**config.mk**
```make
export PLATFORM = ihp-sg13g2
export DESIGN_NAME = proj_calc_sequencer_flat
export DESIGN_NICKNAME = d
export VERILOG_FILES = /design/src/rtl/proj_calc_sequencer_pkg.sv /design/src/rtl/proj_calc_sequencer_if.sv /design/src/rtl/proj_calc_sequencer.sv /design/src/flat_wrapper.sv
export SDC_FILE = /design/constraint.sdc
export NUM_CORES = 1
export LEC_CHECK = 0
export BUFFER_PORTS_ARGS = -buffer_cell sg13g2_buf_2
export CAP_MARGIN = 40
export CORE_UTILIZATION = 57
export CTS_CLUSTER_SIZE = 4
export DETAILED_ROUTE_END_ITERATION = 10
export GPL_TIMING_DRIVEN = 1
export PLACE_DENSITY_LB_ADDON = 0.08
export SLEW_MARGIN = 20
export SYNTH_ARGS = -nofsm -noshare
export SYNTH_HDL_FRONTEND = slang
export SYNTH_SLANG_ARGS = --single-unit
export TNS_END_PERCENT = 100
```
**constraint.sdc**
```tcl
create_clock -name clk -period 1.85 [get_ports clk]
set_input_delay 0.37 -clock clk [delete_from_list [all_inputs] [get_ports clk]]
set_output_delay 0.37 -clock clk [all_outputs]
set_load 0.005 [all_outputs]
```
**src/rtl/proj_calc_sequencer_pkg.sv**
```systemverilog
// Shared constants and state encoding for the projection/compress sequencer
// and the accumulate/compress datapath that decodes its beat counter.
package proj_calc_sequencer_pkg;

  localparam int LAST_BEAT = 69;
  localparam int CNT_W     = $clog2(LAST_BEAT);
  localparam int FRM_W     = 16;

  localparam logic [CNT_W-1:0] LOAD_CNT = CNT_W'(35);
  localparam logic [CNT_W-1:0] ADD1_CNT = CNT_W'(51);
  localparam logic [CNT_W-1:0] ADD2_CNT = CNT_W'(67);
  localparam logic [CNT_W-1:0] LAST_CNT = CNT_W'(LAST_BEAT);

  typedef enum logic [1:0] {
    ST_IDLE  = 2'd0,
    ST_RUN   = 2'd1,
    ST_DRAIN = 2'd2,
    ST_DONE  = 2'd3
  } state_e;

  // Returns {is_load_beat, is_add_beat} for a counter value.
  function automatic logic [1:0] beat_decode(input logic [CNT_W-1:0] c);
    beat_decode = {c == LOAD_CNT, (c == ADD1_CNT) || (c == ADD2_CNT)};
  endfunction

endpackage

```
**src/rtl/proj_calc_sequencer_if.sv**
```systemverilog
// Control/handshake bundle between the sequencer and its environment.
interface proj_calc_sequencer_if;
  import proj_calc_sequencer_pkg::*;

  // Handshakes: a beat transfers on a cycle where in_vld & in_rdy (dp_vld);
  // the result transfers on a cycle where out_vld & out_rdy. A valid, once
  // raised by its source, is never dropped before the matching ready.
  logic             start;
  logic             abort;
  logic             in_vld;
  logic             in_rdy;
  logic             dp_vld;
  logic [CNT_W-1:0] cnt;
  logic             acc_load;
  logic             acc_add;
  logic             ans_latch;
  logic             out_vld;
  logic             out_rdy;
  logic             busy;
  logic             err;
  logic [FRM_W-1:0] frm_cnt;
  state_e           dbg_state;

  modport master (
    output start, abort, in_vld, out_rdy,
    input  in_rdy, dp_vld, cnt, acc_load, acc_add, ans_latch,
           out_vld, busy, err, frm_cnt, dbg_state
  );

  modport slave (
    input  start, abort, in_vld, out_rdy,
    output in_rdy, dp_vld, cnt, acc_load, acc_add, ans_latch,
           out_vld, busy, err, frm_cnt, dbg_state
  );
endinterface

```
**src/rtl/proj_calc_sequencer.sv**
```systemverilog
// Beat counter, pass FSM and beat decodes for one projection/compress pass
// of the three-lane dot-product accumulate datapath.
module proj_calc_sequencer
  import proj_calc_sequencer_pkg::*;
(
  input  logic                  clk,
  input  logic                  rst_n,
  proj_calc_sequencer_if.slave  bus
);

  state_e           state;
  logic [CNT_W-1:0] cnt_q;
  logic             out_vld_q;
  logic             err_q;
  logic [FRM_W-1:0] frm_q;
  logic             in_rdy_c;
  logic             dp_vld_c;
  logic [1:0]       dec;

  always_ff @(posedge clk or negedge rst_n) begin
    if (!rst_n) begin
      state     <= ST_IDLE;
      cnt_q     <= '0;
      out_vld_q <= 1'b0;
      err_q     <= 1'b0;
      frm_q     <= '0;
    end else begin
      err_q <= 1'b0;
      if (bus.abort && state != ST_IDLE) begin
        // Abort wins over every transition; only an in-flight pass flags err.
        state     <= ST_IDLE;
        cnt_q     <= '0;
        out_vld_q <= 1'b0;
        err_q     <= (state == ST_RUN) || (state == ST_DRAIN);
      end else begin
        case (state)
          ST_IDLE: begin
            cnt_q <= '0;
            if (bus.start) state <= ST_RUN;
          end
          ST_RUN: begin
            if (bus.in_vld) begin
              cnt_q <= cnt_q + CNT_W'(1);
              if (cnt_q == ADD2_CNT) state <= ST_DRAIN;
            end
          end
          ST_DRAIN: begin
            if (cnt_q == LAST_CNT) begin
              state     <= ST_DONE;
              cnt_q     <= '0;
              out_vld_q <= 1'b1;
            end else begin
              cnt_q <= cnt_q + CNT_W'(1);
            end
          end
          ST_DONE: begin
            if (bus.out_rdy) begin
              frm_q     <= frm_q + FRM_W'(1);
              out_vld_q <= 1'b0;
              state     <= bus.start ? ST_RUN : ST_IDLE;
            end
          end
          default: begin
            state <= ST_IDLE;
            cnt_q <= '0;
          end
        endcase
      end
    end
  end

  always_comb begin
    in_rdy_c = (state == ST_RUN);
    dp_vld_c = bus.in_vld & in_rdy_c;
    dec      = beat_decode(cnt_q);
  end

  assign bus.in_rdy    = in_rdy_c;
  assign bus.dp_vld    = dp_vld_c;
  assign bus.cnt       = cnt_q;
  assign bus.acc_load  = dp_vld_c & dec[1];
  assign bus.acc_add   = dp_vld_c & dec[0];
  assign bus.ans_latch = (cnt_q == LAST_CNT);
  assign bus.out_vld   = out_vld_q;
  assign bus.busy      = (state == ST_RUN) || (state == ST_DRAIN);
  assign bus.err       = err_q;
  assign bus.frm_cnt   = frm_q;
  assign bus.dbg_state = state;

endmodule

```
**src/flat_wrapper.sv**
```systemverilog
// flat-port wrapper written by rule: the top's interface ports become plain ports
module proj_calc_sequencer_flat import proj_calc_sequencer_pkg::*;
  (clk, rst_n, bus_start, bus_abort, bus_in_vld, bus_out_rdy, bus_in_rdy, bus_dp_vld, bus_cnt, bus_acc_load, bus_acc_add, bus_ans_latch, bus_out_vld, bus_busy, bus_err, bus_frm_cnt, bus_dbg_state);
  proj_calc_sequencer_if bus_i ();
  input  logic clk;
  input  logic rst_n;
  input wire logic [$bits(bus_i.start)-1:0] bus_start;
  input wire logic [$bits(bus_i.abort)-1:0] bus_abort;
  input wire logic [$bits(bus_i.in_vld)-1:0] bus_in_vld;
  input wire logic [$bits(bus_i.out_rdy)-1:0] bus_out_rdy;
  output wire logic [$bits(bus_i.in_rdy)-1:0] bus_in_rdy;
  output wire logic [$bits(bus_i.dp_vld)-1:0] bus_dp_vld;
  output wire logic [$bits(bus_i.cnt)-1:0] bus_cnt;
  output wire logic [$bits(bus_i.acc_load)-1:0] bus_acc_load;
  output wire logic [$bits(bus_i.acc_add)-1:0] bus_acc_add;
  output wire logic [$bits(bus_i.ans_latch)-1:0] bus_ans_latch;
  output wire logic [$bits(bus_i.out_vld)-1:0] bus_out_vld;
  output wire logic [$bits(bus_i.busy)-1:0] bus_busy;
  output wire logic [$bits(bus_i.err)-1:0] bus_err;
  output wire logic [$bits(bus_i.frm_cnt)-1:0] bus_frm_cnt;
  output wire logic [$bits(bus_i.dbg_state)-1:0] bus_dbg_state;
  assign bus_i.start = bus_start;
  assign bus_i.abort = bus_abort;
  assign bus_i.in_vld = bus_in_vld;
  assign bus_i.out_rdy = bus_out_rdy;
  assign bus_in_rdy = bus_i.in_rdy;
  assign bus_dp_vld = bus_i.dp_vld;
  assign bus_cnt = bus_i.cnt;
  assign bus_acc_load = bus_i.acc_load;
  assign bus_acc_add = bus_i.acc_add;
  assign bus_ans_latch = bus_i.ans_latch;
  assign bus_out_vld = bus_i.out_vld;
  assign bus_busy = bus_i.busy;
  assign bus_err = bus_i.err;
  assign bus_frm_cnt = bus_i.frm_cnt;
  assign bus_dbg_state = bus_i.dbg_state;
  proj_calc_sequencer u_core (.clk(clk), .rst_n(rst_n), .bus(bus_i));
endmodule
```
==> flow_metrics.py, run 1 <==
metrics = {
    "die": {
        "fp.dieW_um": 101,
        "taps": 0,
        "ioPinCount": 39,
        "rows": 16,
        "core_um2": 3950,
        "die_area_um2": 10100,
        "die_h_um": 101,
        "start_util": 0.620,
    },
    "cells_and_area": {
        "stdcell_area_um2": 2880,
        "drive_above_1_share": 0.249,
        "stdcell_count": 185,
        "area_growth_syn_to_layout_pct": 17.6,
        "diodes": 0,
        "mostFrequentLayoutCell": "buf_2",
        "layout_common_cells": "43 x buf_2, 27 x dfrbpq_1, 16 x xnor2_1, 12 x nand2_1, 11 x and2_1",
        "nNetsFinal": 192,
    },
    "sta": {
        "tightest_slew_ns": 0.273,
        "drv_slew": 0,
        "fmax_mhz": 642,
        "period_share": 0.842,
        "finalCriticalPeriod_ns": 1.56,
        "maxSlewHeadroom": 0.891,
        "finalSetupViolations": 0,
        "tns_ns": 0,
        "report.final.hold_viol_count": 0,
        "clock_skew_ns": 0.00896,
        "drv_fanout": 0,
        "rsz0062_at_grt": "false",
    },
    "place": {
        "dp_hpwl_mm": 3.54,
        "placed_cells": 179,
        "place.gp.congestion": 0.500,
        "port_buffers": 38,
        "dpl_cell_area_um2": 2830,
    },
    "synth": {
        "post_synth_num_cell_types": 23,
        "ys.flop_type": "dfrbpq_1",
        "ys_seq_area_frac": 0.540,
        "synth-seq-cells": 27,
        "yosysWarnings": 1,
        "syn-instance-count": 136,
        "syn_area_um2": 2450,
        "synth.avg_cell_area_um2": 18.0,
        "synth.net_count": 142,
    },
    "critical_path": {
        "cp-end-kind": "output port",
        "cp_max_fo": 6,
        "cp_data_arrival_time_ns": 1.19,
        "critical_path_class": "flip-flop to output port",
        "start_kind": "flip-flop",
        "critPathRequiredTime_ns": 1.48,
    },
    "detailed_routing": {
        "metal3_length_mm": 1.83,
        "drc_errors": 0,
        "wire_per_inst_um": 23.7,
        "metal2_length_mm": 2.47,
        "first_pass_iters": 4,
        "drt_iter0_markers": 94,
        "dr_wl_metal4_um": 83,
        "drt-total-wl_mm": 4.38,
        "via_per_inst": 5.96,
        "ant_nets": 0,
        "vias": 1102,
    },
    "run": {
        "maxCapViolCount": 0,
    },
    "clock_tree": {
        "cts_hold_buf": 0,
        "h-tree-depth": 2,
        "cts_setup_buffers": 0,
        "post_cts_resized": 0,
        "clkTransAtPathRegs_ns": 0.08,
        "cts_num_sinks": 27,
        "numCtsBuffers": 5,
        "clockBufferDepth": 2,
        "root_buffer": "buf_2",
        "insertion_delay_ns": 0.21,
        "cts_tree": "built",
    },
    "global_route": {
        "grt_pass1_wl_mm": 6.98,
        "grt_usage": 0.0649,
        "grt_max_degree": 9,
        "overflow": 0,
        "first_global_vias": 1078,
        "antenna_found_initial": 0,
    },
    "run_status": {
        "run_status": "finished, final reports clean",
    },
    "power": {
        "peakVddDrop_mv": 2.70,
        "p_per_area_nw_per_um2": 358,
        "cellLeakagePower_nw": 79.9,
    },
    "hold_path": {
        "worstHoldPathType": "flip-flop to flip-flop",
    },
}
[report_power, final]
part / internal [mW] / switching (mW) / total (mW)
sequential: 0.790 / 0.00568 / 0.795
clock: 0.0560 / 0.112 / 0.168
combinational: 0.0289 / 0.0400 / 0.0689
[worst max-delay path, stage by stage (launching register included)]
cell and delay [ns]:
dfrbpq_1 0.26, inv_1 0.06, nor4_1 0.26, nand2_1 0.13, nor4_1 0.14, buf_2 0.13
[state kept, by name (all words and copies together) (netlist names)]
signal,cells
u_core.bus.frm_cnt,16
u_core.bus.cnt,7
u_core.bus.dbg_state,2
u_core.bus.err,1
u_core.bus.out_vld,1
[synth_stat cells (2+ instances only)]
cell / count / area share
a21oi_1: 5 / 0.019
nor2_1: 6 / 0.018
nor3_1: 6 / 0.022
xor2_1: 8 / 0.047
nand2b_1: 2 / 0.0074
nand4_1: 8 / 0.036
nor4_1: 4 / 0.018
inv_1: 7 / 0.016
and2_1: 11 / 0.041
xnor2_1: 16 / 0.095
nand2_1: 12 / 0.036
buf_1: 3 / 0.0089
nor2b_1: 3 / 0.011
nand3_1: 4 / 0.015
and3_1: 3 / 0.016
dfrbpq_1: 27 / 0.54
o21ai_1: 3 / 0.011
a22oi_1: 3 / 0.013
[metal layers]
| layer | global-route usage | up-vias | part of all wire |
|---|---|---|---|
| Metal5 | 0 | - | 0 |
| Metal4 | 0 | 0 | 0.019 |
| Metal3 | 0.0911 | 20 | 0.42 |
| Metal2 | 0.180 | 503 | 0.56 |
| Metal1 | - | 579 | - |
[final cells by class]
cell class / count / area [um^2]
sequential: 27 / 1320
clock inverter: 1 / 5.44
fill: 192 / 1070
clock buffer: 5 / 45.4
timing repair buffer: 46 / 403
multi-input combinational: 99 / 1070
inverter: 7 / 38.1
[cell families (layout without fill, tap and decap cells)]
family / count (synthesis) / after routing / share of synthesized area
mux: 1 / 1 / 0.00741
compound gates: 11 / 11 / 0.0429
xor+xnor: 24 / 24 / 0.142
simple gates: 63 / 63 / 0.243
buf+inv: 10 / 59 / 0.0244
flops: 27 / 27 / 0.540
[per-stage QoR]
stage	util	hold WS (ns)	power [mW]	worst slack (ns)
2_1_floorplan	-	0.268	0.846	0.496
3_3_place_gp	0.717	0.270	0.879	0.353
3_5_place_dp	0.717	0.274	0.880	0.303
4_1_cts	0.730	0.297	1.04	0.291
5_1_grt	0.730	0.308	1.06	0.187
6_report	0.730	0.289	1.03	0.292
[worst paths after layout]
check	start	end	slack [ns]	cells after the start
worst max register to register	u_core.bus.dbg_state[1]$_DFFE_PN0P_	u_core.bus.frm_cnt[15]$_DFFE_PN0P_	0.40	5
worst max-delay path	u_core.bus.cnt[0]$_DFFE_PN0P_	bus_acc_load	0.29	5
worst min-delay path	u_core.bus.frm_cnt[15]$_DFFE_PN0P_	u_core.bus.frm_cnt[15]$_DFFE_PN0P_	0.29	1
max in group asynchronous	rst_n	u_core.bus.frm_cnt[11]$_DFFE_PN0P_	1.04	3
worst min register to register	u_core.bus.frm_cnt[15]$_DFFE_PN0P_	u_core.bus.frm_cnt[15]$_DFFE_PN0P_	0.29	1
min in group asynchronous	rst_n	u_core.bus.cnt[0]$_DFFE_PN0P_	0.35	1
Note: power is estimated with default switching activity, not from simulation.
==> inputs of run 2 (changes only) <==
--- a/config.mk
+++ b/config.mk
@@ -7,7 +7,7 @@
 export LEC_CHECK = 0
 export BUFFER_PORTS_ARGS = -buffer_cell sg13g2_buf_2
 export CAP_MARGIN = 40
-export CORE_UTILIZATION = 57
+export CORE_UTILIZATION = 53
 export CTS_CLUSTER_SIZE = 4
 export DETAILED_ROUTE_END_ITERATION = 10
 export GPL_TIMING_DRIVEN = 1
==> constraint.sdc (replaced) <==
create_clock -name clk -period 1.5 [get_ports clk]
set_input_delay 0.3 -clock clk [delete_from_list [all_inputs] [get_ports clk]]
set_output_delay 0.3 -clock clk [all_outputs]
set_load 0.005 [all_outputs]
==> flow_metrics.py, run 2 (synthesized netlist as in run 1, its figures left out) <==
metrics = {
    "clock_tree": {
        "insertion_delay_ns": 0.20,
        "cts_hold_buf": 0,
        "cts_tree": "built",
        "numCtsBuffers": 5,
        "h-tree-depth": 2,
        "clkTransAtPathRegs_ns": 0.08,
        "clockBufferDepth": 2,
        "cts_num_sinks": 27,
        "root_buffer": "buf_2",
    },
    "cells_and_area": {
        "fillCellCount": 221,
        "area_growth_syn_to_layout_pct": 18.7,
        "nNetsFinal": 194,
        "stdcell_area_um2": 2910,
        "mostFrequentLayoutCell": "buf_2",
        "stdcell_count": 187,
        "diodes": 0,
        "drive_above_1_share": 0.257,
        "largest_reg_flops": 16,
        "layout_common_cells": "43 x buf_2, 26 x dfrbpq_1, 16 x xnor2_1, 12 x nand2_1, 11 x and2_1",
    },
    "die": {
        "fp.dieW_um": 103,
        "ioPinCount": 39,
        "taps": 0,
        "start_util": 0.563,
        "rows": 17,
        "core_um2": 4350,
        "die_area_um2": 10600,
        "die_h_um": 103,
    },
    "detailed_routing": {
        "drc_errors": 0,
        "via_per_inst": 5.73,
        "metal2_length_mm": 2.43,
        "drt-total-wl_mm": 4.32,
        "first_pass_iters": 2,
        "wire_per_inst_um": 23.1,
        "ant_nets": 0,
        "metal3_length_mm": 1.86,
        "vias": 1072,
        "drt_iter0_markers": 40,
        "dr_wl_metal4_um": 35,
    },
    "sta": {
        "drv_slew": 0,
        "maxSlewHeadroom": 0.891,
        "finalCriticalPeriod_ns": 1.38,
        "rsz0062_at_grt": "false",
        "fmax_mhz": 722,
        "whs_ns": 0.270,
        "fin_ws_ns": 0.116,
        "report.final.hold_viol_count": 0,
        "drv_fanout": 0,
        "finalSetupViolations": 0,
        "clock_skew_ns": 0.0121,
        "tns_ns": 0,
        "tightest_slew_ns": 0.274,
        "period_share": 0.923,
    },
    "power": {
        "p_per_area_nw_per_um2": 437,
        "p_int_mw": 1.08,
        "peakVddDrop_mv": 4.89,
        "cellLeakagePower_nw": 103,
        "p_switching_mw": 0.194,
        "combPwrFrac": 0.066,
        "p_sw_frac": 0.152,
        "seqPwrFrac": 0.770,
        "clockPowerShare": 0.164,
    },
    "place": {
        "place.gp.congestion": 0.500,
        "dp_slack_ns": 0.121,
        "dp_hpwl_mm": 3.46,
        "placed_cells": 181,
        "port_buffers": 38,
        "dpl_cell_area_um2": 2840,
    },
    "global_route": {
        "antenna_found_initial": 0,
        "grt_usage": 0.0596,
        "grt_pass1_wl_mm": 7.00,
        "grt_max_degree": 9,
        "overflow": 0,
        "first_global_vias": 1132,
    },
    "run": {
        "maxCapViolCount": 0,
    },
    "critical_path": {
        "critPathRequiredTime_ns": 1.20,
        "cp_max_fo": 6,
        "cp_data_arrival_time_ns": 1.08,
        "critPathMaxStageDelay_ns": 0.24,
        "critical_path_class": "flip-flop to output port",
        "slowest_stage": "dfrbpq_2",
        "start_kind": "flip-flop",
        "cp-end-kind": "output port",
        "crit_family": "simple AND/OR/NAND/NOR gates",
        "crit_chain": "inv_1 > nor4_2 > nand2_1 > nor4_1 > buf_2",
        "path_buf_inv": 2,
    },
    "hold_path": {
        "worstHoldPathType": "primary input to flip-flop",
    },
    "run_status": {
        "run_status": "finished, final reports clean",
    },
}
run 2: worst paths after layout:
kind                                                        to  slack (ns)  cells past startpoint                                start
max in group asynchronous   u_core.bus.frm_cnt[14]$_DFFE_PN0P_        0.86                      2                                rst_n
min                        u_core.bus.dbg_state[1]$_DFFE_PN0P_        0.27                      2                            bus_abort
min in group asynchronous        u_core.bus.cnt[2]$_DFFE_PN0P_        0.34                      1                                rst_n
min reg2reg                 u_core.bus.frm_cnt[15]$_DFFE_PN0P_        0.29                      1   u_core.bus.frm_cnt[15]$_DFFE_PN0P_
max reg2reg                 u_core.bus.frm_cnt[10]$_DFFE_PN0P_        0.22                      5  u_core.bus.dbg_state[1]$_DFFE_PN0P_
max                                               bus_acc_load        0.12                      5        u_core.bus.cnt[0]$_DFFE_PN0P_
run 2: final cells by class:
class,instances,area (um^2),area share
repair buffers,48,417,0.143
clock buffers,5,45.4,0.0156
clock inverters,1,5.44,0.00187
multi-input cells,99,1080,0.371
flip-flops and latches,27,1320,0.455
inverters,7,38.1,0.0131
run 2: repair_timing:
item / 4_1_cts / 5_1_grt
hold endpoints to repair: 0 / 0
setup buffers: 0 / 0
resized for setup: 1 / 1
setup endpoints to repair: 1 / 1
run 2: per-stage QoR:
step           utilization  total power [mW]
6_report             0.669              1.27
5_1_grt              0.669              1.32
4_1_cts              0.668              1.28
3_5_place_dp         0.654              1.09
3_3_place_gp         0.654              1.08
2_1_floorplan            -              1.04
run 2: power groups by stage:
stage | clock network [mW] | logic (mW) | registers, mW
2_1_floorplan | 0 | 0.0433 | 1.00
3_3_place_gp | 0 | 0.0837 | 1.00
3_5_place_dp | 0 | 0.0851 | 1.00
4_1_cts | 0.218 | 0.0856 | 0.979
5_1_grt | 0.245 | 0.0947 | 0.977
6_report | 0.208 | 0.0841 | 0.980
run 2: routing by layer:
| layer | global-route usage | share of wire | up-vias |
|---|---|---|---|
| Metal5 | 0 | 0 | - |
| Metal4 | 0 | 0.0081 | 0 |
| Metal3 | 0.0877 | 0.43 | 8 |
| Metal2 | 0.160 | 0.56 | 477 |
| Metal1 | - | - | 587 |
==> inputs of run 3 (changes only) <==
--- a/config.mk
+++ b/config.mk
@@ -6,13 +6,12 @@
 export NUM_CORES = 1
 export LEC_CHECK = 0
 export BUFFER_PORTS_ARGS = -buffer_cell sg13g2_buf_2
-export CAP_MARGIN = 40
 export CORE_UTILIZATION = 53
 export CTS_CLUSTER_SIZE = 4
 export DETAILED_ROUTE_END_ITERATION = 10
 export GPL_TIMING_DRIVEN = 1
 export PLACE_DENSITY_LB_ADDON = 0.08
-export SLEW_MARGIN = 20
+export REMOVE_ABC_BUFFERS = 1
 export SYNTH_ARGS = -nofsm -noshare
 export SYNTH_HDL_FRONTEND = slang
 export SYNTH_SLANG_ARGS = --single-unit
==> flow_metrics.py, run 3 (synthesized netlist as in run 1, its figures left out) <==
metrics = {
    "run_status": {
        "run_status": "finished, final reports clean",
    },
    "place": {
        "place.gp.congestion": 0.520,
        "port_buffers": 38,
        "dp_hpwl_mm": 3.46,
        "dp_slack_ns": 0.153,
    },
    "cells_and_area": {
        "largest_reg_flops": 16,
        "diodes": 0,
        "nNetsFinal": 196,
        "drive_above_1_share": 0.254,
        "fillCellCount": 219,
        "area_growth_syn_to_layout_pct": 19.0,
        "layout_common_cells": "43 x buf_2, 25 x dfrbpq_1, 16 x xnor2_1, 12 x nand2_1, 12 x buf_1",
        "mostFrequentLayoutCell": "buf_2",
        "fin_util": 0.670,
    },
    "die": {
        "core_um2": 4350,
        "die_area_um2": 10600,
        "taps": 0,
        "fp.dieW_um": 103,
        "ioPinCount": 39,
        "rows": 17,
        "start_util": 0.563,
        "die_h_um": 103,
    },
    "global_route": {
        "grt_pass1_wl_mm": 6.96,
        "grt_usage": 0.0590,
        "grt_max_degree": 9,
        "first_global_vias": 1162,
        "antenna_found_initial": 0,
        "overflow": 0,
    },
    "sta": {
        "tns_ns": 0,
        "clock_skew_ns": 0.00732,
        "tightest_slew_ns": 0.268,
        "finalSetupViolations": 0,
        "finalCriticalPeriod_ns": 1.38,
        "fmax_mhz": 725,
        "drv_fanout": 0,
        "period_share": 0.919,
        "maxSlewHeadroom": 0.893,
        "drv_slew": 0,
        "rsz0062_at_grt": "false",
        "report.final.hold_viol_count": 0,
        "fin_ws_ns": 0.121,
    },
    "clock_tree": {
        "numCtsBuffers": 5,
        "cts_tree": "built",
        "cts_setup_buffers": 0,
        "clockBufferDepth": 2,
        "root_buffer": "buf_2",
        "clkTransAtPathRegs_ns": 0.08,
        "cts_num_sinks": 27,
        "h-tree-depth": 2,
        "insertion_delay_ns": 0.20,
    },
    "detailed_routing": {
        "drt-total-wl_mm": 4.27,
        "wire_per_inst_um": 22.6,
        "first_pass_iters": 4,
        "via_per_inst": 5.70,
        "drc_errors": 0,
        "drt_iter0_markers": 59,
        "vias": 1077,
        "ant_nets": 0,
    },
    "critical_path": {
        "path_buf_inv": 2,
        "crit_path_frequent_cell": "nor4_1",
        "cp_max_fo": 6,
        "crit_chain": "inv_1 > nor4_1 > nand2_1 > nor4_1 > buf_2",
        "critical_path_class": "flip-flop to output port",
        "cp-end-kind": "output port",
        "cp_data_arrival_time_ns": 1.08,
        "start_kind": "flip-flop",
        "crit_family": "simple AND/OR/NAND/NOR gates",
        "slowest_stage": "dfrbpq_2",
        "critPathRequiredTime_ns": 1.20,
        "critPathMaxStageDelay_ns": 0.23,
    },
    "run": {
        "maxCapViolCount": 0,
    },
    "power": {
        "peakVddDrop_mv": 3.83,
        "p_per_area_nw_per_um2": 438,
        "cellLeakagePower_nw": 105,
    },
    "hold_path": {
        "worstHoldPathType": "flip-flop to flip-flop",
    },
}
-- run 3: layout make-up --
cell class,count,area [um^2],area share
clock inverters,1,5.44,0.00187
multi-input cells,99,1070,0.366
flip-flops and latches,27,1330,0.455
inverters,7,38.1,0.0131
repair buffers,50,432,0.148
clock buffers,5,45.4,0.0156
-- run 3: path summary, 6_finish.rpt --
kind | startpoint | to | slack (ns) | cells past startpoint
max | u_core.bus.cnt[0]$_DFFE_PN0P_ | bus_acc_load | 0.12 | 5
min | u_core.bus.frm_cnt[15]$_DFFE_PN0P_ | u_core.bus.frm_cnt[15]$_DFFE_PN0P_ | 0.30 | 1
max reg2reg | u_core.bus.dbg_state[1]$_DFFE_PN0P_ | u_core.bus.frm_cnt[10]$_DFFE_PN0P_ | 0.21 | 5
min reg2reg | u_core.bus.frm_cnt[15]$_DFFE_PN0P_ | u_core.bus.frm_cnt[15]$_DFFE_PN0P_ | 0.30 | 1
max in group asynchronous | rst_n | u_core.bus.frm_cnt[1]$_DFFE_PN0P_ | 0.88 | 2
min in group asynchronous | rst_n | u_core.bus.frm_cnt[6]$_DFFE_PN0P_ | 0.32 | 1
-- run 3: power by group --
part           switching (mW)  total [mW]  internal [mW]
clock                   0.140       0.209         0.0692
sequential            0.00758       0.983          0.975
combinational          0.0481      0.0844         0.0362
-- run 3: layer usage --
metal / share of wire / vias to the layer above / wire [um] / track usage
Metal5: 0 / - / 0 / 0
Metal4: 0.014 / 0 / 58 / 0
Metal3: 0.46 / 12 / 1990 / 0.0962
Metal2: 0.52 / 473 / 2230 / 0.146
Metal1: - / 592 / - / -
-- run 3: what timing repair did --
action                     in CTS  in global routing
hold buffers                    0                  0
resized for setup               0                  2
setup endpoints to repair       0                  1
-- run 3: stage by stage --
stage / instance area (um^2) / cells / total power, mW / hold WS (ns)
after CTS: 2910 / 189 / 1.28 / 0.300
after global routing: 2910 / 189 / 1.31 / 0.310
after detailed placement: 2860 / 183 / 1.09 / 0.280
after floorplan: 2430 / 133 / 1.04 / 0.268
after global placement: 2860 / 183 / 1.08 / 0.270
final: 2910 / 189 / 1.28 / 0.295
